Note: the PDK is modified. The flow below ran on ASAP7 with modified .lib files, in which the cells' delays, pin capacitances and power were randomly rescaled. The results are therefore not those of the original ASAP7. The other PDK files (.lef, .gds, wire RC) are unchanged.

--- config.mk ---
export PLATFORM = asap7
export DESIGN_NAME = count_game_sched
export DESIGN_NICKNAME = d
export VERILOG_FILES = /design/src/rtl/count_game_pkg.sv /design/src/rtl/rr_arb2.sv /design/src/rtl/count_game_sched.sv
export SDC_FILE = /design/constraint.sdc
export NUM_CORES = 1
export LEC_CHECK = 0
export BUFFER_PORTS_ARGS = -buffer_cell BUFx2_ASAP7_75t_R
export CORE_ASPECT_RATIO = 0.7
export CORE_MARGIN = 0.75
export CORE_UTILIZATION = 45
export CORNER = TC
export DETAILED_ROUTE_END_ITERATION = 6
export GPL_TIMING_DRIVEN = 0
export HOLD_SLACK_MARGIN = 10.0
export PLACE_DENSITY_LB_ADDON = 0.08
export SYNTH_ARGS = -nofsm -noshare
export SYNTH_HDL_FRONTEND = slang
export SYNTH_SLANG_ARGS = --single-unit
export TC_NLDM_LIB_FILES = /design/modified/asap7sc7p5t_AO_RVT_TT_nldm_211120.lib /design/modified/asap7sc7p5t_INVBUF_RVT_TT_nldm_220122.lib /design/modified/asap7sc7p5t_OA_RVT_TT_nldm_211120.lib /design/modified/asap7sc7p5t_SIMPLE_RVT_TT_nldm_211120.lib /design/modified/asap7sc7p5t_SEQ_RVT_TT_nldm_220123.lib
--- constraint.sdc ---
# times in ps, capacitances in fF
create_clock -name clk -period 200 [get_ports clk]
set_clock_uncertainty 5 [all_clocks]
set_input_delay 30 -clock clk [delete_from_list [all_inputs] [get_ports clk]]
set_output_delay 30 -clock clk [all_outputs]
set_load 5 [all_outputs]
--- src/rtl/count_game_pkg.sv ---
// count_game_pkg
// Shared definitions for the count game scheduler:
//   state_t  - turn scheduler FSM states
//   MODE_*   - 2-bit counter control modes driven onto cnt_control
//   WHO_*    - winner encoding reported on the who output
package count_game_pkg;

  typedef enum logic [2:0] {
    S_IDLE,
    S_LOAD,
    S_RUN,
    S_SCORE,
    S_OVER
  } state_t;

  localparam logic [1:0] MODE_UP1 = 2'b00;
  localparam logic [1:0] MODE_UP2 = 2'b01;
  localparam logic [1:0] MODE_DN1 = 2'b10;
  localparam logic [1:0] MODE_DN2 = 2'b11;

  localparam logic [1:0] WHO_NONE = 2'b00;
  localparam logic [1:0] WHO_A    = 2'b01;
  localparam logic [1:0] WHO_B    = 2'b10;

endpackage

--- src/rtl/rr_arb2.sv ---
// rr_arb2
// Two-way round-robin arbiter. The grant is combinational from req and the
// priority flag; the flag moves on advance so that, when both players are
// requesting, the player not granted last wins. After reset A has priority.
// Ports:
//   clk, rst  - clock, synchronous active-high reset
//   req[1:0]  - requests (bit0 A, bit1 B)
//   advance   - the current grant is being taken; update priority
//   gnt[1:0]  - one-hot grant (zero when no request)
module rr_arb2 (
  input  logic       clk,
  input  logic       rst,
  input  logic [1:0] req,
  input  logic       advance,
  output logic [1:0] gnt
);

  logic prio_b;

  always_comb begin
    gnt = 2'b00;
    case (req)
      2'b01:   gnt = 2'b01;
      2'b10:   gnt = 2'b10;
      2'b11:   gnt = prio_b ? 2'b10 : 2'b01;
      default: gnt = 2'b00;
    endcase
  end

  // Granting A hands priority to B for the next contested turn, and vice versa.
  always_ff @(posedge clk) begin
    if (rst) begin
      prio_b <= 1'b0;
    end else if (advance && (gnt != 2'b00)) begin
      prio_b <= gnt[0];
    end
  end

endmodule

--- src/rtl/count_game_sched.sv ---
// count_game_sched
// Two-player turn scheduler for a shared counter game. A granted player has
// its initial value loaded into the counter, then the counter runs in that
// player's mode until it reaches COUNT_MAX_VALUE (hit, player scores), 0
// (miss, opponent scores) or RUN_CYCLES cycles elapse (timeout, no score).
// The first player to reach SCORE_MAX ends the game until restart.
// Ports:
//   clk, rst          - clock, synchronous active-high reset
//   req[1:0]          - turn requests (bit0 A, bit1 B)
//   req_mode[3:0]     - counter mode per player ([1:0] A, [3:2] B)
//   req_init[2*CW-1:0]- initial count per player (low CW bits A)
//   restart           - leave the game-over state
//   cnt_value[CW-1:0] - current count from the shared counter
//   gnt[1:0]          - one-hot owner of the current turn
//   cnt_init, cnt_init_value, cnt_control, cnt_clear - counter drive
//   score_a, score_b  - saturating scores
//   busy, game_over, who - status
//   turns[7:0]        - turn counter, present only with COUNT_GAME_SCHED_STATS_EN
// All outputs are registered: each is written on the edge entering the state
// in which it must be visible.
module count_game_sched
  import count_game_pkg::*;
#(
  parameter int COUNT_MAX_VALUE = 15,
  parameter int RUN_CYCLES      = 8,
  parameter int SCORE_MAX       = 15,
  localparam int CW             = $clog2(COUNT_MAX_VALUE + 1)
) (
  input  logic            clk,
  input  logic            rst,
  input  logic [1:0]      req,
  input  logic [3:0]      req_mode,
  input  logic [2*CW-1:0] req_init,
  input  logic            restart,
  input  logic [CW-1:0]   cnt_value,
  output logic [1:0]      gnt,
  output logic            cnt_init,
  output logic [CW-1:0]   cnt_init_value,
  output logic [1:0]      cnt_control,
  output logic            cnt_clear,
  output logic [3:0]      score_a,
  output logic [3:0]      score_b,
  output logic            busy,
  output logic            game_over,
  output logic [1:0]      who
`ifdef COUNT_GAME_SCHED_STATS_EN
  ,
  output logic [7:0]      turns
`endif
);

  localparam logic [CW-1:0] CNT_MAX  = CW'(COUNT_MAX_VALUE);
  localparam logic [3:0]    SMAX     = 4'(SCORE_MAX);
  localparam logic [7:0]    RUN_LAST = 8'(RUN_CYCLES - 1);

  function automatic logic [3:0] sat_inc(input logic [3:0] s);
    return (s >= SMAX) ? s : s + 4'd1;
  endfunction

  state_t      state;
  logic [1:0]  arb_gnt;
  logic        advance;
  logic [1:0]  mode_l;
  logic [7:0]  run_cnt;
  logic        hit;
  logic        miss;
  logic        timeout;

  assign advance = (state == S_IDLE) && (req != 2'b00);
  assign hit     = (cnt_value == CNT_MAX);
  assign miss    = (cnt_value == '0) && !hit;
  assign timeout = (run_cnt == RUN_LAST);

  rr_arb2 u_arb (
    .clk     (clk),
    .rst     (rst),
    .req     (req),
    .advance (advance),
    .gnt     (arb_gnt)
  );

  // Mode is data: latched at grant, never needs a reset value.
  always_ff @(posedge clk) begin
    if (advance) begin
      mode_l <= arb_gnt[1] ? req_mode[3:2] : req_mode[1:0];
    end
  end

  always_ff @(posedge clk) begin
    if (rst) begin
      state          <= S_IDLE;
      gnt            <= 2'b00;
      busy           <= 1'b0;
      score_a        <= 4'd0;
      score_b        <= 4'd0;
      who            <= WHO_NONE;
      game_over      <= 1'b0;
      cnt_init       <= 1'b0;
      cnt_init_value <= '0;
      cnt_control    <= MODE_UP1;
      cnt_clear      <= 1'b0;
      run_cnt        <= 8'd0;
    end else begin
      case (state)
        S_IDLE: begin
          if (advance) begin
            state          <= S_LOAD;
            gnt            <= arb_gnt;
            busy           <= 1'b1;
            cnt_init       <= 1'b1;
            cnt_init_value <= arb_gnt[1] ? req_init[2*CW-1:CW] : req_init[CW-1:0];
          end
        end
        S_LOAD: begin
          state       <= S_RUN;
          cnt_init    <= 1'b0;
          cnt_control <= mode_l;
          run_cnt     <= 8'd0;
        end
        S_RUN: begin
          // Scores update on the way into SCORE so the end-of-game test
          // in SCORE sees the new value.
          if (hit || miss || timeout) begin
            state       <= S_SCORE;
            cnt_control <= MODE_UP1;
            if (hit) begin
              if (gnt[0]) score_a <= sat_inc(score_a);
              else        score_b <= sat_inc(score_b);
            end else if (miss) begin
              if (gnt[0]) score_b <= sat_inc(score_b);
              else        score_a <= sat_inc(score_a);
            end
          end else begin
            run_cnt <= run_cnt + 8'd1;
          end
        end
        S_SCORE: begin
          gnt  <= 2'b00;
          busy <= 1'b0;
          if ((score_a == SMAX) || (score_b == SMAX)) begin
            state     <= S_OVER;
            game_over <= 1'b1;
            who       <= (score_a == SMAX) ? WHO_A : WHO_B;
            cnt_clear <= 1'b1;
          end else begin
            state <= S_IDLE;
          end
        end
        S_OVER: begin
          cnt_clear <= 1'b0;
          if (restart) begin
            state     <= S_IDLE;
            score_a   <= 4'd0;
            score_b   <= 4'd0;
            who       <= WHO_NONE;
            game_over <= 1'b0;
          end
        end
        default: state <= S_IDLE;
      endcase
    end
  end

`ifdef COUNT_GAME_SCHED_STATS_EN
  always_ff @(posedge clk) begin
    if (rst || ((state == S_OVER) && restart)) begin
      turns <= 8'd0;
    end else if ((state == S_SCORE) && (turns != 8'hFF)) begin
      turns <= turns + 8'd1;
    end
  end
`endif

endmodule
--- asap7_excerpts/config.mk ---
# Excerpt of asap7/config.mk
# The design's config.mk overrides what is set with ?=.
export DONT_USE_CELLS          = *x1p*_ASAP7* *xp*_ASAP7*
export DONT_USE_CELLS          += SDF* ICG*
export MIN_ROUTING_LAYER       ?= M2
export MIN_CLK_ROUTING_LAYER   ?= M4
export MAX_ROUTING_LAYER       ?= M7
--- asap7_excerpts/tech.lef ---
# Excerpt of asap7/lef/asap7_tech_1x_201209.lef
LAYER M1
  TYPE ROUTING ;
  DIRECTION VERTICAL ;
  PITCH 0.036 ;
  WIDTH 0.018 ;
END M1
LAYER M2
  TYPE ROUTING ;
  DIRECTION HORIZONTAL ;
  WIDTH 0.018 ;
  PITCH 0.045 0.036 ;
END M2
LAYER M3
  TYPE ROUTING ;
  DIRECTION VERTICAL ;
  PITCH 0.036 ;
  WIDTH 0.018 ;
END M3
LAYER M4
  TYPE ROUTING ;
  DIRECTION HORIZONTAL ;
  PITCH 0.048 ;
  WIDTH 0.024 ;
END M4
LAYER M5
  TYPE ROUTING ;
  DIRECTION VERTICAL ;
  PITCH 0.048 ;
  WIDTH 0.024 ;
END M5
LAYER M6
  TYPE ROUTING ;
  DIRECTION HORIZONTAL ;
  PITCH 0.064 ;
  WIDTH 0.032 ;
END M6
LAYER M7
  TYPE ROUTING ;
  DIRECTION VERTICAL ;
  PITCH 0.064 ;
  WIDTH 0.032 ;
  TYPE ROUTING ;
  DIRECTION VERTICAL ;
END M7
# Excerpt of asap7/lef/asap7sc7p5t_28_R_1x_220121a.lef
SITE asap7sc7p5t
  CLASS CORE ;
  SIZE 0.054 BY 0.270 ;
END asap7sc7p5t
--- asap7_excerpts/setRC.tcl ---
# Excerpt of asap7/setRC.tcl
# Resistance in kohm and capacitance in fF, per um of wire. Final timing uses extracted values instead.
set_layer_rc -layer M2 -resistance 4.62311E-02 -capacitance 1.84542E-01
set_layer_rc -layer M3 -resistance 3.63251E-02 -capacitance 1.53955E-01
set_layer_rc -layer M4 -resistance 2.03083E-02 -capacitance 1.89434E-01
set_layer_rc -layer M5 -resistance 1.93005E-02 -capacitance 1.71593E-01
set_layer_rc -layer M6 -resistance 1.18619E-02 -capacitance 1.76146E-01
set_layer_rc -layer M7 -resistance 1.25311E-02 -capacitance 1.47030E-01
set_wire_rc -signal -resistance 3.23151E-02 -capacitance 1.73323E-01
set_wire_rc -clock -resistance 5.13971E-02 -capacitance 1.44549E-01
--- asap7_excerpts/modified/cells.lib ---
/* modified .lib (not the original values) */
/* Excerpt of the modified library that the flow read. It holds, for a selection of cell families,
   the type with the most total area after synthesis of run 1. It also covers part of the worst
   setup path after synthesis of run 1. Some of that path's arcs have their delay table, with only
   the index points near the path's slews and loads. Further tables are examples, with their first
   few index points only. Units and nominal conditions, the same in each file, are given once. Other
   cells, attributes and tables are omitted. */
/* /design/modified/asap7sc7p5t_AO_RVT_TT_nldm_211120.lib (modified) */
library (asap7sc7p5t_AO_RVT_TT_nldm_211120) {
  delay_model : table_lookup;
  capacitive_load_unit (1,ff);
  leakage_power_unit : "1pW";
  time_unit : "1ps";
  voltage_unit : "1V";
  nom_voltage : 0.7;
  lu_table_template (delay_template_7x7_x1) {
    variable_1 : input_net_transition;
    variable_2 : total_output_net_capacitance;
  }
  cell (AOI21x1_ASAP7_75t_R) {
    area : 0.11664;
    leakage_power () {
      value : 147.272;
    }
    pin (Y) {
      direction : output;
      function : "(!A1 * !B) + (!A2 * !B)";
      timing () {
        related_pin : "A1";
        timing_sense : negative_unate;
        timing_type : combinational;
        cell_rise (delay_template_7x7_x1) {
          index_1 ("5, 10");
          index_2 ("0.36, 0.72");
          values ( \
            "8.05951, 9.56674", \
            "9.28971, 10.7826" \
          );
        }
      }
    }
    pin (A1) {
      direction : input;
      capacitance : 0.912266;
      rise_capacitance : 0.901041;
      fall_capacitance : 0.912266;
    }
    pin (A2) {
      direction : input;
      capacitance : 0.789897;
      rise_capacitance : 0.789897;
      fall_capacitance : 0.789221;
    }
    pin (B) {
      direction : input;
      capacitance : 0.930183;
      rise_capacitance : 0.930183;
      fall_capacitance : 0.928568;
    }
  }
}
/* /design/modified/asap7sc7p5t_INVBUF_RVT_TT_nldm_220122.lib (modified) */
library (asap7sc7p5t_INVBUF_RVT_TT_nldm_211120) {
  lu_table_template (delay_template_7x7_x1) {
    variable_1 : input_net_transition;
    variable_2 : total_output_net_capacitance;
  }
  power_lut_template (power_template_7x7_x1) {
    variable_1 : input_transition_time;
    variable_2 : total_output_net_capacitance;
  }
  cell (BUFx2_ASAP7_75t_R) {
    area : 0.0729;
    leakage_power () {
      value : 240.11;
    }
    pin (Y) {
      direction : output;
      function : "A";
    }
    pin (A) {
      direction : input;
      capacitance : 0.36331;
      rise_capacitance : 0.36331;
      fall_capacitance : 0.363276;
    }
  }
  cell (BUFx6f_ASAP7_75t_R) {
    area : 0.1458;
    pin (Y) {
      direction : output;
      function : "A";
      timing () {
        related_pin : "A";
        timing_sense : positive_unate;
        timing_type : combinational;
        cell_rise (delay_template_7x7_x1) {
          index_1 ("10, 20");
          index_2 ("2.88, 5.76, 11.52");
          values ( \
            "16.9125, 19.4015, 23.7878", \
            "20.3173, 22.7962, 27.1643" \
          );
        }
        cell_fall (delay_template_7x7_x1) {
          index_1 ("5, 10");
          index_2 ("2.88, 5.76, 11.52");
          values ( \
            "16.3315, 18.6474, 22.52", \
            "18.2164, 20.5343, 24.4147" \
          );
        }
      }
    }
    pin (A) {
      direction : input;
      capacitance : 0.817952;
      rise_capacitance : 0.817149;
      fall_capacitance : 0.817952;
    }
  }
  cell (INVx1_ASAP7_75t_R) {
    area : 0.04374;
    leakage_power () {
      value : 49.624;
    }
    pin (Y) {
      direction : output;
      function : "!A";
      timing () {
        related_pin : "A";
        timing_sense : negative_unate;
        timing_type : combinational;
        cell_rise (delay_template_7x7_x1) {
          index_1 ("5, 10, 20");
          index_2 ("0.72, 1.44");
          values ( \
            "7.39065, 10.5301", \
            "9.30832, 12.429", \
            "12.4047, 16.3374" \
          );
        }
      }
      internal_power () {
        related_pin : "A";
        rise_power (power_template_7x7_x1) {
          index_1 ("5, 10");
          index_2 ("0.72, 1.44, 2.88");
          values ( \
            "0.12036, 0.123509, 0.125637", \
            "0.115075, 0.118046, 0.118955" \
          );
        }
      }
    }
    pin (A) {
      direction : input;
      capacitance : 0.42775;
      rise_capacitance : 0.42775;
      fall_capacitance : 0.427556;
    }
  }
}
/* /design/modified/asap7sc7p5t_OA_RVT_TT_nldm_211120.lib (modified) */
library (asap7sc7p5t_OA_RVT_TT_nldm_211120) {
  lu_table_template (delay_template_7x7_x1) {
    variable_1 : input_net_transition;
    variable_2 : total_output_net_capacitance;
  }
  cell (OA21x2_ASAP7_75t_R) {
    area : 0.10206;
    leakage_power () {
      value : 206.274;
    }
    pin (Y) {
      direction : output;
      function : "(A1 * B) + (A2 * B)";
      timing () {
        related_pin : "A1";
        timing_sense : positive_unate;
        timing_type : combinational;
        cell_rise (delay_template_7x7_x1) {
          index_1 ("5, 10, 20");
          index_2 ("1.44, 2.88");
          values ( \
            "18.3004, 21.5", \
            "19.6199, 22.8174", \
            "22.4919, 25.6409" \
          );
        }
      }
    }
    pin (A1) {
      direction : input;
      capacitance : 0.460388;
      rise_capacitance : 0.45413;
      fall_capacitance : 0.460388;
    }
    pin (A2) {
      direction : input;
      capacitance : 0.48546;
      rise_capacitance : 0.484657;
      fall_capacitance : 0.48546;
    }
    pin (B) {
      direction : input;
      capacitance : 0.475303;
      rise_capacitance : 0.475303;
      fall_capacitance : 0.469042;
    }
  }
}
/* /design/modified/asap7sc7p5t_SIMPLE_RVT_TT_nldm_211120.lib (modified) */
library (asap7sc7p5t_SIMPLE_RVT_TT_nldm_211120) {
  lu_table_template (delay_template_7x7_x1) {
    variable_1 : input_net_transition;
    variable_2 : total_output_net_capacitance;
  }
  power_lut_template (power_template_7x7_x1) {
    variable_1 : input_transition_time;
    variable_2 : total_output_net_capacitance;
  }
  cell (AND2x2_ASAP7_75t_R) {
    area : 0.08748;
    leakage_power () {
      value : 158.773;
    }
    pin (Y) {
      direction : output;
      function : "(A * B)";
      timing () {
        related_pin : "A";
        timing_sense : positive_unate;
        timing_type : combinational;
        cell_rise (delay_template_7x7_x1) {
          index_1 ("5, 10");
          index_2 ("1.44, 2.88, 5.76");
          values ( \
            "12.9503, 15.3383, 19.4872", \
            "13.7575, 16.1383, 20.3033" \
          );
        }
      }
      internal_power () {
        related_pin : "B";
        rise_power (power_template_7x7_x1) {
          index_1 ("5, 10");
          index_2 ("1.44, 2.88");
          values ( \
            "0.222373, 0.23244", \
            "0.218078, 0.228035" \
          );
        }
      }
    }
    pin (A) {
      direction : input;
      capacitance : 0.391494;
      rise_capacitance : 0.391494;
      fall_capacitance : 0.380783;
    }
    pin (B) {
      direction : input;
      capacitance : 0.426321;
      rise_capacitance : 0.42608;
      fall_capacitance : 0.426321;
    }
  }
  cell (NAND2x1_ASAP7_75t_R) {
    area : 0.08748;
    leakage_power () {
      value : 165.136;
    }
    pin (Y) {
      direction : output;
      function : "(!A) + (!B)";
    }
    pin (A) {
      direction : input;
      capacitance : 0.81195;
      rise_capacitance : 0.81195;
      fall_capacitance : 0.782256;
    }
    pin (B) {
      direction : input;
      capacitance : 0.812071;
      rise_capacitance : 0.810851;
      fall_capacitance : 0.812071;
    }
  }
  cell (NAND2x2_ASAP7_75t_R) {
    area : 0.1458;
    pin (Y) {
      direction : output;
      function : "(!A) + (!B)";
      timing () {
        related_pin : "B";
        timing_sense : negative_unate;
        timing_type : combinational;
        cell_fall (delay_template_7x7_x1) {
          index_1 ("10, 20");
          index_2 ("1.44, 2.88");
          values ( \
            "8.85976, 11.202", \
            "11.0924, 14.2038" \
          );
        }
      }
    }
    pin (A) {
      direction : input;
      capacitance : 1.57608;
      rise_capacitance : 1.57608;
      fall_capacitance : 1.51498;
    }
    pin (B) {
      direction : input;
      capacitance : 1.67241;
      rise_capacitance : 1.67127;
      fall_capacitance : 1.67241;
    }
  }
  cell (NAND3x2_ASAP7_75t_R) {
    area : 0.2916;
    pin (Y) {
      direction : output;
      function : "(!A) + (!B) + (!C)";
      timing () {
        related_pin : "B";
        timing_sense : negative_unate;
        timing_type : combinational;
        cell_rise (delay_template_7x7_x1) {
          index_1 ("10, 20, 40");
          index_2 ("1.44, 2.88");
          values ( \
            "15.2182, 18.4921", \
            "19.0141, 22.3604", \
            "25.4968, 29.7135" \
          );
        }
      }
    }
    pin (A) {
      direction : input;
      capacitance : 2.16795;
      rise_capacitance : 2.16122;
      fall_capacitance : 2.16795;
    }
    pin (B) {
      direction : input;
      capacitance : 2.11918;
      rise_capacitance : 2.11918;
      fall_capacitance : 2.0357;
    }
    pin (C) {
      direction : input;
      capacitance : 1.95543;
      rise_capacitance : 1.95543;
      fall_capacitance : 1.85953;
    }
  }
  cell (NOR2x1_ASAP7_75t_R) {
    area : 0.08748;
    leakage_power () {
      value : 77.139;
    }
    pin (Y) {
      direction : output;
      function : "(!A * !B)";
      timing () {
        related_pin : "A";
        timing_sense : negative_unate;
        timing_type : combinational;
        cell_rise (delay_template_7x7_x1) {
          index_1 ("5, 10");
          index_2 ("0.72, 1.44, 2.88");
          values ( \
            "7.02708, 9.15136, 13.3362", \
            "8.16553, 10.3066, 14.5132" \
          );
        }
      }
    }
    pin (A) {
      direction : input;
      capacitance : 0.730993;
      rise_capacitance : 0.703532;
      fall_capacitance : 0.730993;
    }
    pin (B) {
      direction : input;
      capacitance : 0.742541;
      rise_capacitance : 0.742541;
      fall_capacitance : 0.740738;
    }
  }
  cell (OR3x1_ASAP7_75t_R) {
    area : 0.08748;
    leakage_power () {
      value : 204.488;
    }
    pin (Y) {
      direction : output;
      function : "(A) + (B) + (C)";
      timing () {
        related_pin : "A";
        timing_sense : positive_unate;
        timing_type : combinational;
        cell_fall (delay_template_7x7_x1) {
          index_1 ("10, 20");
          index_2 ("1.44, 2.88");
          values ( \
            "24.0012, 28.6788", \
            "26.2619, 30.9338" \
          );
        }
      }
    }
    pin (A) {
      direction : input;
      capacitance : 0.556018;
      rise_capacitance : 0.556018;
      fall_capacitance : 0.554047;
    }
    pin (B) {
      direction : input;
      capacitance : 0.519878;
      rise_capacitance : 0.509238;
      fall_capacitance : 0.519878;
    }
    pin (C) {
      direction : input;
      capacitance : 0.520147;
      rise_capacitance : 0.508515;
      fall_capacitance : 0.520147;
    }
  }
  cell (OR5x1_ASAP7_75t_R) {
    area : 0.11664;
    pin (Y) {
      direction : output;
      function : "(A) + (B) + (C) + (D) + (E)";
      timing () {
        related_pin : "E";
        timing_sense : positive_unate;
        timing_type : combinational;
        cell_fall (delay_template_7x7_x1) {
          index_1 ("5, 10, 20, 40");
          index_2 ("1.44, 2.88, 5.76");
          values ( \
            "39.4888, 45.2115, 54.5852", \
            "40.3303, 46.0862, 55.4565", \
            "41.8233, 47.5744, 56.9433", \
            "44.3863, 50.1293, 59.497" \
          );
        }
      }
    }
    pin (A) {
      direction : input;
      capacitance : 0.485661;
      rise_capacitance : 0.485661;
      fall_capacitance : 0.484379;
    }
    pin (B) {
      direction : input;
      capacitance : 0.441487;
      rise_capacitance : 0.430667;
      fall_capacitance : 0.441487;
    }
    pin (C) {
      direction : input;
      capacitance : 0.439926;
      rise_capacitance : 0.428795;
      fall_capacitance : 0.439926;
    }
    pin (D) {
      direction : input;
      capacitance : 0.440518;
      rise_capacitance : 0.429619;
      fall_capacitance : 0.440518;
    }
    pin (E) {
      direction : input;
      capacitance : 0.475587;
      rise_capacitance : 0.463898;
      fall_capacitance : 0.475587;
    }
  }
  cell (XOR2x2_ASAP7_75t_R) {
    area : 0.16038;
    leakage_power () {
      value : 370.907;
    }
    pin (Y) {
      direction : output;
      function : "(A * !B) + (!A * B)";
      timing () {
        related_pin : "A";
        timing_sense : positive_unate;
        timing_type : combinational;
        when : "!B";
        cell_rise (delay_template_7x7_x1) {
          index_1 ("5, 10, 20");
          index_2 ("1.44, 2.88, 5.76");
          values ( \
            "20.6056, 24.1002, 30.0894", \
            "21.6847, 25.1769, 31.166", \
            "23.6855, 27.1614, 33.1297" \
          );
        }
      }
    }
    pin (A) {
      direction : input;
      capacitance : 0.626169;
      rise_capacitance : 0.57062;
      fall_capacitance : 0.626169;
    }
    pin (B) {
      direction : input;
      capacitance : 0.660981;
      rise_capacitance : 0.660981;
      fall_capacitance : 0.655749;
    }
  }
}
/* /design/modified/asap7sc7p5t_SEQ_RVT_TT_nldm_220123.lib (modified) */
library (asap7sc7p5t_SEQ_RVT_TT_nldm_220123) {
  lu_table_template (delay_template_7x7) {
    variable_1 : input_net_transition;
    variable_2 : total_output_net_capacitance;
  }
  power_lut_template (passive_power_template_7x1) {
    variable_1 : input_transition_time;
  }
  cell (DFFHQNx1_ASAP7_75t_R) {
    area : 0.2916;
    leakage_power () {
      value : 220.548;
    }
    pin (QN) {
      direction : output;
      function : "IQN";
      timing () {
        related_pin : "CLK";
        timing_sense : non_unate;
        timing_type : rising_edge;
        cell_rise (delay_template_7x7) {
          index_1 ("5, 10");
          index_2 ("0.72, 1.44");
          values ( \
            "37.5085, 41.4068", \
            "38.889, 42.7918" \
          );
        }
      }
    }
    pin (CLK) {
      direction : input;
      capacitance : 0.337063;
      rise_capacitance : 0.336872;
      fall_capacitance : 0.337063;
      internal_power () {
        when : "(!D * !QN)";
        fall_power (passive_power_template_7x1) {
          index_1 ("5, 10, 20");
          values ( \
            "0.814849, 0.809975, 0.801599" \
          );
        }
      }
    }
    pin (D) {
      direction : input;
      capacitance : 0.396764;
      rise_capacitance : 0.396764;
      fall_capacitance : 0.394551;
    }
    ff (IQN,IQNN) {
      clocked_on : "CLK";
      next_state : "!D";
    }
  }
}
# results with the modified .lib
---- The excerpt's cells in the synthesized netlist of run 1 ----
instances and area
  cell type                      count  area of all instances (µm²)
  DFFHQNx1                       36     10.498
  INVx1                          31     1.356
  AND2x2                         15     1.312
  OR3x1                          13     1.137
  AOI21x1                        9      1.050
  NOR2x1                         12     1.050
  OA21x2                         8      0.816
  NAND2x1                        7      0.612
  BUFx2                          8      0.583
  BUFx6f                         4      0.583
  XOR2x2                         3      0.481
  OR5x1                          3      0.350
  NAND3x2                        1      0.292
  NAND2x2                        1      0.146
  types not in the excerpt (24)  71     8.500
  all cells                      222    28.766

---- Slew, load and delay along the worst setup path after synthesis of run 1 ----
OpenSTA, ideal clock, no wires.
start of the path
  kind .................................... reg2reg
  launch clock arrival .................... 0.0 ps
arc by arc
  cell type  timing arc  edges         slew at the input (ps)  fanout  output load (fF)  cell delay (ps)  output arrival (ps)
  DFFHQNx1   CLK to QN   rise to rise  0.0                     1       0.82              36.7             36.7
  BUFx6f     A to Y      rise to rise  15.1                    8       5.67              21.0             57.7
  NAND2x2    B to Y      rise to fall  13.1                    2       1.23              9.2              66.9
  OR2x2      B to Y      fall to fall  10.7                    1       0.82              18.0             84.9
  BUFx6f     A to Y      fall to fall  7.2                     9       4.78              18.7             103.6
  OR3x1      A to Y      fall to fall  10.4                    4       1.91              25.6             129.2
  OR5x1      E to Y      fall to fall  15.7                    1       2.04              43.6             172.8
  NAND3x2    B to Y      fall to rise  20.4                    1       0.40              16.7             189.5
at the end point
  data arrival time ....................... 189.5 ps
  required time ........................... 178.1 ps
  slack ................................... -11.4 ps

# results with the modified .lib
==> results of run 1 <==
layer usage:
metal  share of wire (%)  GRT usage, %
M3                    42          13.0
M7                     0             0
M5                   3.5          2.36
M2                    47          19.4
M4                   7.7          3.00
M6                     0             0
area by class of cell:
| cell class | instances | area (um2) | area share, % |
|---|---|---|---|
| inverter | 32 | 1.41 | 3.91 |
| multi-input combinational | 141 | 15.8 | 43.8 |
| clock inverter | 2 | 0.117 | 0.322 |
| sequential | 36 | 10.5 | 29.0 |
| clock buffer | 6 | 0.481 | 1.33 |
| buffer | 10 | 0.889 | 2.46 |
| timing repair buffer | 62 | 5.55 | 15.4 |
| tap | 48 | 1.40 | 3.87 |
sequential cells by signal, summed over array words and instances (netlist names):
signal	cells
gnt	2
cnt_control	2
mode_l	2
score_b	4
busy	1
score_a	4
run_cnt	8
u_arb.prio_b	1
cnt_init_value	4
state	3
game_over	1
cnt_init	1
who	2
cnt_clear	1
worst max-delay path by stage:
stage,from,to,slack [ps],cells after the start
2_1_floorplan,state[0],score_b[2],-10,7
3_3_place_gp,state[0],score_b[2],-17,7
3_5_place_dp,state[0],score_b[2],-17,7
4_1_cts,run_cnt[0],run_cnt[6],-6,6
5_1_grt,run_cnt[1],run_cnt[6],-7,5
6_report,run_cnt[3],run_cnt[6],-2,5
worst max-delay path: stages, from the launching register on:
cell      delay (ps)
DFFHQNx1          53
OR4x1             38
OR3x1             27
OR4x1             32
XOR2x2            31
AND2x2            12
where the power goes:
part	internal (mW)	switching [mW]	total, mW
clock network	0.0381	0.0557	0.0938
registers	0.352	0.0114	0.363
logic	0.108	0.0902	0.198
total	0.498	0.157	0.655
cells in the final DEF (no fill, tap or decap), drive strengths merged, types with 6 or more instances in the layout:
cell type / count
BUF: 78
DFFHQN: 36
INV: 34
AND2: 15
OR3: 14
NOR2: 12
AND3: 9
AOI21: 9
OA21: 8
NAND2: 8
OR2: 7
AO21: 7
OAI21: 6
OA211: 6
OR4: 6
through the flow:
stage	area (um2)	util, %
6_report	36.2	58.8
3_3_place_gp	33.2	53.8
3_5_place_dp	33.2	53.8
4_1_cts	35.1	57.1
5_1_grt	36.2	58.8
2_1_floorplan	28.8	-
logic make-up (layout without fill, tap and decap cells):
group | Yosys count | in the layout | synth area share (%)
AO/OA/AOI/OAI | 53 | 53 | 23.4
XOR/XNOR | 5 | 5 | 2.79
buffers and inverters | 46 | 112 | 9.58
flip-flops | 36 | 36 | 36.5
AND/OR/NAND/NOR | 82 | 83 | 27.7
what timing repair did:
item | in CTS | in global routing
setup endpoints to repair | 11 | 17
hold buffers | 5 | 3
gates resized for setup | 5 | 5
cloned | 0 | 1
pin swaps | 5 | 10
hold endpoints to repair | 4 | 3
setup buffers | 7 | 6
==> metrics.md, run 1 <==
| Metric | Value |
|---|---|
| Hold Vio Cnt, Final | `0` |
| Synthesized cell area | `28.8 um2` |
| Final setup fails | `1` |
| Seq/Total Area, Yosys | `36.5%` |
| Async S/R FF share, synth | `0%` |
| Syn Nets | `243` |
| Worst Path Required | `236 ps` |
| Height of the die | `8.19 um` |
| First-pass GRT wire length | `905 um` |
| Fillcell total | `343` |
| Pwr dens | `18,100 nW/um2` |
| Place WS | `-17.1 ps` |
| Sum of routed wire length over all layers | `548 um` |
| DR iter-0 viols | `30` |
| Reg-to-reg startpoint | `run_cnt[3]` |
| Hold Path Class | `in2reg` |
| Worst setup slack after layout | `-2.44 ps` |
| H-tree levels | `2` |
| Ys flop type | `DFFHQNx1` |
| Class of the most critical setup path | `reg2reg` |
| Pin count of the biggest net entering global routing | `12` |
| Worst Hold Path EP | `score_b[3]` |
| Gpl congestion | `0.555` |
| Antenna-violating nets left | `0` |
| Inst Count DP | `311` |
| Synth warn | `1` |
| Routed vias | `2,185` |
| Worst Hold Launch | `restart` |
| Gr usage total | `7.71%` |
| Status | `complete, but fails checks` |
| Leakage | `50.4 nW` |
| Core Rows | `24` |
| Core area | `61.6 um2` |
| Vias in the first global route | `2,081` |
| Initial Utilization | `46.7%` |
| Post-synthesis cell count | `222` |
| Max Slew Vio Count | `0` |
| Netlist cell types | `38` |
| Post-synth top area share | `36.5%` |
| Failing checks | `setup timing` |
| Clock Path Buffers | `2` |
| HPWL after detailed placement | `411 um` |
| Fmax | `4940 MHz` |
| Crit. End Element | `flop` |
| Worst-path clk slew | `27 ps` |
| DRC | `0` |
| Layout area overhead | `25.8%` |
| Slew headroom | `79.9%` |
| Least-Margin Pin Slew | `64.3 ps` |
| TNS Setup | `-2.44 ps` |
| # diodes | `0` |
| Largest area contributor in the netlist | `DFFHQNx1` |
| Die area | `90.5 um2` |
| Most frequent cell after synthesis | `DFFHQNx1` |
| Clock Latency Late Sink | `49 ps` |
| Worst R2R End | `run_cnt[6]` |
| WL/cell | `1.63 um` |
| Critical path data arrival time | `239 ps` |
| RSZ-0062 raised after global routing | `yes` |
| Period utilisation layout | `101%` |
| Worst Hold Slack | `12.6 ps` |
| Post-Layout Cell Count | `337` |
| I/O pins | `43` |
| Overall Power | `0.655 mW` |
| Total grt overflow | `0` |
| Maxcap violations | `0` |
| Drt pass-1 iters | `4` |
| Commonest cells post-synth | `DFFHQNx1 (36), INVx1 (31), AND2x2 (15), OR3x1 (13), NOR2x1 (12)` |
| Crit path max fanout | `4` |
| Post-layout net count | `309` |
| Share of cells above drive strength 1 | `47.8%` |
| Final min period | `202 ps` |
| Worst Setup Start Kind | `flop` |
| Seq cells post-synth | `36` |
| VDD IR max | `4.43 mV` |
| CTS tree | `built` |
| Synth top area cells | `DFFHQNx1 (36%), INVx1 (4.7%), AND2x2 (4.6%)` |
| WL M3 | `228 um` |
| Cells on worst reg2reg path | `5` |
| Syn avg cell area | `0.130 um2` |
| Routed M4 length | `42 um` |
| Hold Path Depth | `3` |
| M2 Wirelength | `258 um` |
| PortBufs | `41` |
| Clock Tree Root | `BUFx2` |
| Num CTS Buffers | `5` |
| Register-to-register setup slack | `-2 ps` |
| Vias per Instance | `6.48` |
| Die W | `11.1 um` |
| Clock Sinks | `36` |
Power figures use the tool's default switching activity.
==> run 2: changes to the inputs <==
CORE_UTILIZATION = 35   (was 45)
# results with the modified .lib
==> metrics.md, run 2 (same netlist as run 1, synthesis figures left out) <==
| Metric | Value |
|---|---|
| Gpl congestion | `0.549` |
| Class of the most critical setup path | `reg2reg` |
| Antenna-violating nets left | `0` |
| DR iter-0 viols | `40` |
| Initial Utilization | `36.5%` |
| Worst Hold Slack | `13.6 ps` |
| Least-Margin Pin Slew | `65.8 ps` |
| Clock Latency Late Sink | `54 ps` |
| Gr busiest metal | `M2` |
| Pwr dens | `18,400 nW/um2` |
| PortBufs | `41` |
| WL/cell | `1.72 um` |
| Layout area overhead | `27.8%` |
| Share of cells above drive strength 1 | `49.3%` |
| Worst setup slack after layout | `-2.04 ps` |
| Fmax | `4950 MHz` |
| Global routing usage on M2 | `18.2%` |
| Final setup fails | `1` |
| WL M3 | `237 um` |
| Routed vias | `2,188` |
| Worst Setup Start Kind | `flop` |
| Critical Path, Cell by Cell | `BUFx6f > OR4x1 > OR3x1 > OR4x1 > XOR2x2 > AND2x2` |
| Leakage | `50.8 nW` |
| Routed M4 length | `40 um` |
| Fillcell total | `424` |
| Crit path max fanout | `4` |
| Pin count of the biggest net entering global routing | `13` |
| RSZ-0062 raised after global routing | `yes` |
| M2 Wirelength | `300 um` |
| Most flops, register | `run_cnt` |
| Gr usage total | `6.91%` |
| Final min period | `202 ps` |
| Slew headroom | `79.4%` |
| Most frequent cells in the layout | `BUFx2 (59), DFFHQNx1 (36), INVx1 (29)` |
| HPWL after detailed placement | `432 um` |
| Hold Path Class | `in2reg` |
| GR Layer Usage M3 | `11.4%` |
| Slowest cell on the critical path | `DFFHQNx1` |
| Max Slew Vio Count | `0` |
| CTS tree | `built` |
| DRC | `0` |
| Clock Tree Root | `BUFx4` |
| Post-layout net count | `312` |
| Die area | `112 um2` |
| Die W | `12.3 um` |
| I/O pins | `43` |
| Hold Vio Cnt, Final | `0` |
| M4 usage | `2.45%` |
| Failing checks | `setup timing` |
| Drt pass-1 iters | `3` |
| TNS Setup | `-2.04 ps` |
| Critical path data arrival time | `244 ps` |
| Clock Sinks | `36` |
| Sum of routed wire length over all layers | `596 um` |
| Worst-path clk slew | `20 ps` |
| Crit-path max cell delay | `41 ps` |
| Height of the die | `9.08 um` |
| Vias in the first global route | `2,118` |
| Clock Path Buffers | `2` |
| Most common cell after layout, fill and taps aside | `BUFx2` |
| Worst Path Required | `242 ps` |
| First-pass GRT wire length | `977 um` |
| H-tree levels | `2` |
| Maxcap violations | `0` |
| # diodes | `0` |
| VDD IR max | `5.25 mV` |
| Overall Power | `0.675 mW` |
| Vias per Instance | `6.32` |
| Period utilisation layout | `101%` |
| Total grt overflow | `0` |
| Core area | `78.7 um2` |
| Crit. End Element | `flop` |
| Most used cell along the critical path | `OR4x1` |
| Largest register FFs | `8` |
| Core Rows | `27` |
| Status | `complete, but fails checks` |
| Num CTS Buffers | `5` |
[run 2: cell types whose count changed in the layout (fill, tap and decap cells not counted), sizes merged]
cell | previous run | this run
INV | 34 | 35
OR2 | 7 | 6
BUF | 78 | 81
[run 2: power breakdown]
group	switching, mW	leakage [nW]	total (mW)	internal [mW]
sequential	0.0109	7.68	0.364	0.353
clock	0.0596	1.27	0.112	0.0520
combinational	0.0909	41.8	0.200	0.109
[run 2: layout make-up]
class	instances	area [um2]	area share, %
multi-input cells	140	15.8	43.0
flip-flops and latches	36	10.5	28.5
repair buffers	65	5.69	15.5
well taps	54	1.57	4.28
inverters	32	1.44	3.93
plain buffers	11	1.04	2.82
clock buffers	5	0.510	1.39
clock inverters	3	0.219	0.595
[run 2: critical path: cells and delay by family (launching register included)]
family	cells	cell delay, ps
xor+xnor	1	30
buf+inv	1	21
simple gates	4	98
flops	1	41
[run 2: per-stage QoR]
step           std cells  area [um2]  setup WS (ps)  utilization (%)
5_1_grt              346        36.8          -6.75             46.7
6_report             346        36.8          -2.04             46.7
3_3_place_gp         317        33.3          -18.0             42.3
3_5_place_dp         317        33.3          -18.6             42.3
2_1_floorplan        222        28.8          -10.1                -
4_1_cts              341        35.9          -2.87             45.5
[run 2: per-layer routing]
| metal | part of all wire, % | vias to the layer above |
|---|---|---|
| M5 | 3.0 | 0 |
| M4 | 6.7 | 24 |
| M3 | 40 | 99 |
| M1 | - | 909 |
| M6 | 0 | 0 |
| M2 | 50 | 1156 |
| M7 | 0 | - |
[run 2: worst paths after layout]
| path | from | to | slack [ps] | cells past startpoint |
|---|---|---|---|---|
| max | run_cnt[1] | run_cnt[6] | -2 | 6 |
| min | rst | score_a[1] | 14 | 3 |
| max reg2reg | run_cnt[1] | run_cnt[6] | -2 | 6 |
| min reg2reg | score_b[3] | score_b[3] | 41 | 1 |
[run 2: what timing repair did]
item                       CTS  global route
setup buffers                7             4
hold buffers                10             3
hold endpoints to repair     9             3
pin swaps                    3             5
gates resized for setup      6             8
setup endpoints to repair   12            15
==> run 3: changes to the inputs <==
clock period = 190 ps   (was 200 ps; I/O delays follow)
# results with the modified .lib
==> metrics.md, run 3 (same netlist as run 1, synthesis figures left out) <==
| Metric | Value |
|---|---|
| WL/cell | `1.70 um` |
| # diodes | `0` |
| Slew headroom | `81.5%` |
| Worst setup slack after layout | `-8.89 ps` |
| Fillcell total | `438` |
| Hold Path Depth | `3` |
| Cells on worst reg2reg path | `5` |
| VDD IR max | `6.27 mV` |
| Worst Hold Launch | `rst` |
| Worst Hold Path EP | `score_a[1]` |
| CTS tree | `built` |
| First-pass GRT wire length | `958 um` |
| Die area | `112 um2` |
| Critical path data arrival time | `241 ps` |
| Hold Path Class | `in2reg` |
| Crit-path max cell delay | `52 ps` |
| Final setup fails | `7` |
| Height of the die | `9.08 um` |
| Hold Vio Cnt, Final | `0` |
| Routed M4 length | `51 um` |
| Post-layout net count | `314` |
| Routed vias | `2,195` |
| RSZ-0062 raised after global routing | `yes` |
| Status | `complete, but fails checks` |
| Core area | `78.7 um2` |
| Most flops, register | `run_cnt` |
| Gpl congestion | `0.557` |
| Vias per Instance | `6.31` |
| Worst Setup Start Kind | `flop` |
| Worst R2R End | `run_cnt[6]` |
| Core Rows | `27` |
| PortBufs | `41` |
| Gr usage total | `6.86%` |
| Die W | `12.3 um` |
| Num CTS Buffers | `5` |
| DR iter-0 viols | `51` |
| Pin count of the biggest net entering global routing | `12` |
| Critical Path, Cell by Cell | `OR4x1 > OR3x1 > OR4x1 > XOR2x2 > AND2x2` |
| Reg-to-reg startpoint | `run_cnt[1]` |
| Drt pass-1 iters | `4` |
| Crit path max fanout | `4` |
| Clock Sinks | `36` |
| Worst Path Required | `232 ps` |
| Most common cell after layout, fill and taps aside | `BUFx2` |
| H-tree levels | `2` |
| Layout area overhead | `30.6%` |
| Clock Path Buffers | `2` |
| HPWL after detailed placement | `428 um` |
| Class of the most critical setup path | `reg2reg` |
| Final min period | `199 ps` |
| Slowest cell on the critical path | `DFFHQNx1` |
| Leakage | `52.9 nW` |
| Register-to-register setup slack | `-9 ps` |
| Most used cell along the critical path | `OR4x1` |
| Sum of routed wire length over all layers | `593 um` |
| Vias in the first global route | `2,111` |
| Initial Utilization | `36.5%` |
| Least-Margin Pin Slew | `59.2 ps` |
| Worst-path clk slew | `20 ps` |
| WL M3 | `232 um` |
| Place WS | `-27.8 ps` |
| Clock Latency Late Sink | `54 ps` |
| Pwr dens | `19,700 nW/um2` |
| Maxcap violations | `0` |
| Antenna-violating nets left | `0` |
| M2 Wirelength | `292 um` |
| Fmax | `5030 MHz` |
| Failing checks | `setup timing` |
| DRC | `0` |
| Worst Hold Slack | `12.1 ps` |
| Worst Setup SP | `run_cnt[1]` |
| Crit. End Element | `flop` |
| I/O pins | `43` |
| Period utilisation layout | `105%` |
| Clock Tree Root | `BUFx4` |
| Max Slew Vio Count | `0` |
| Share of cells above drive strength 1 | `50.7%` |
| Total grt overflow | `0` |
| Largest register FFs | `8` |
| Most frequent cells in the layout | `BUFx2 (56), DFFHQNx1 (36), INVx1 (28)` |
run 3: cell types whose count changed in the layout (fill, tap and decap cells not counted), sizes merged:
cell,before,now
INV,35,33
BUF,81,85
run 3: timing repair:
| item | CTS | global route |
|---|---|---|
| gates resized for setup | 13 | 6 |
| hold buffers | 13 | 0 |
| endpoints found under the setup margin | 21 | 22 |
| setup buffers | 10 | 6 |
| hold endpoints to repair | 9 | 0 |
| pin swaps | 9 | 14 |
run 3: through the flow:
| step | utilization, % | total power [mW] | std cells | setup TNS, ps | instance area [um2] |
|---|---|---|---|---|---|
| final | 47.7 | 0.741 | 348 | -25.3 | 37.6 |
| after global routing | 47.7 | 0.764 | 348 | -82.1 | 37.6 |
| after CTS | 46.8 | 0.731 | 346 | -40.1 | 36.8 |
| after detailed placement | 42.4 | 0.591 | 317 | -250 | 33.3 |
| after global placement | 42.4 | 0.592 | 317 | -253 | 33.3 |
| after floorplan | - | 0.556 | 222 | -68.8 | 28.8 |
run 3: metal layers:
layer | vias up | part of all wire (%) | track usage, %
M7 | - | 0 | 0
M6 | 0 | 0 | 0
M5 | 0 | 2.9 | 1.95
M4 | 26 | 8.6 | 3.13
M3 | 97 | 39 | 10.9
M2 | 1161 | 49 | 17.7
M1 | 911 | - | -
run 3: power breakdown:
group | leakage [nW] | internal, mW | switching, mW
sequential | 7.68 | 0.371 | 0.0120
clock | 1.61 | 0.0706 | 0.0610
combinational | 43.6 | 0.128 | 0.0983
run 3: cell type report:
type,count,area [um2],share of cell area [%]
plain buffers,8,0.773,2.06
well taps,54,1.57,4.19
clock inverters,1,0.0729,0.194
inverters,32,1.47,3.92
flip-flops and latches,36,10.5,28.0
repair buffers,70,6.43,17.1
clock buffers,7,0.744,1.98
multi-input cells,140,16.0,42.6
run 3: worst max path at each step:
stage	cells after the start	endpoint
2_1_floorplan	7	score_b[2]
3_3_place_gp	7	score_b[2]
3_5_place_dp	7	score_b[2]
4_1_cts	6	run_cnt[6]
5_1_grt	5	run_cnt[6]
6_report	5	run_cnt[6]
run 3: critical path, delay by kind of cell (launching register included):
kind,cells,cell delay [ps]
simple gates,4,104
xor+xnor,1,30
flops,1,52
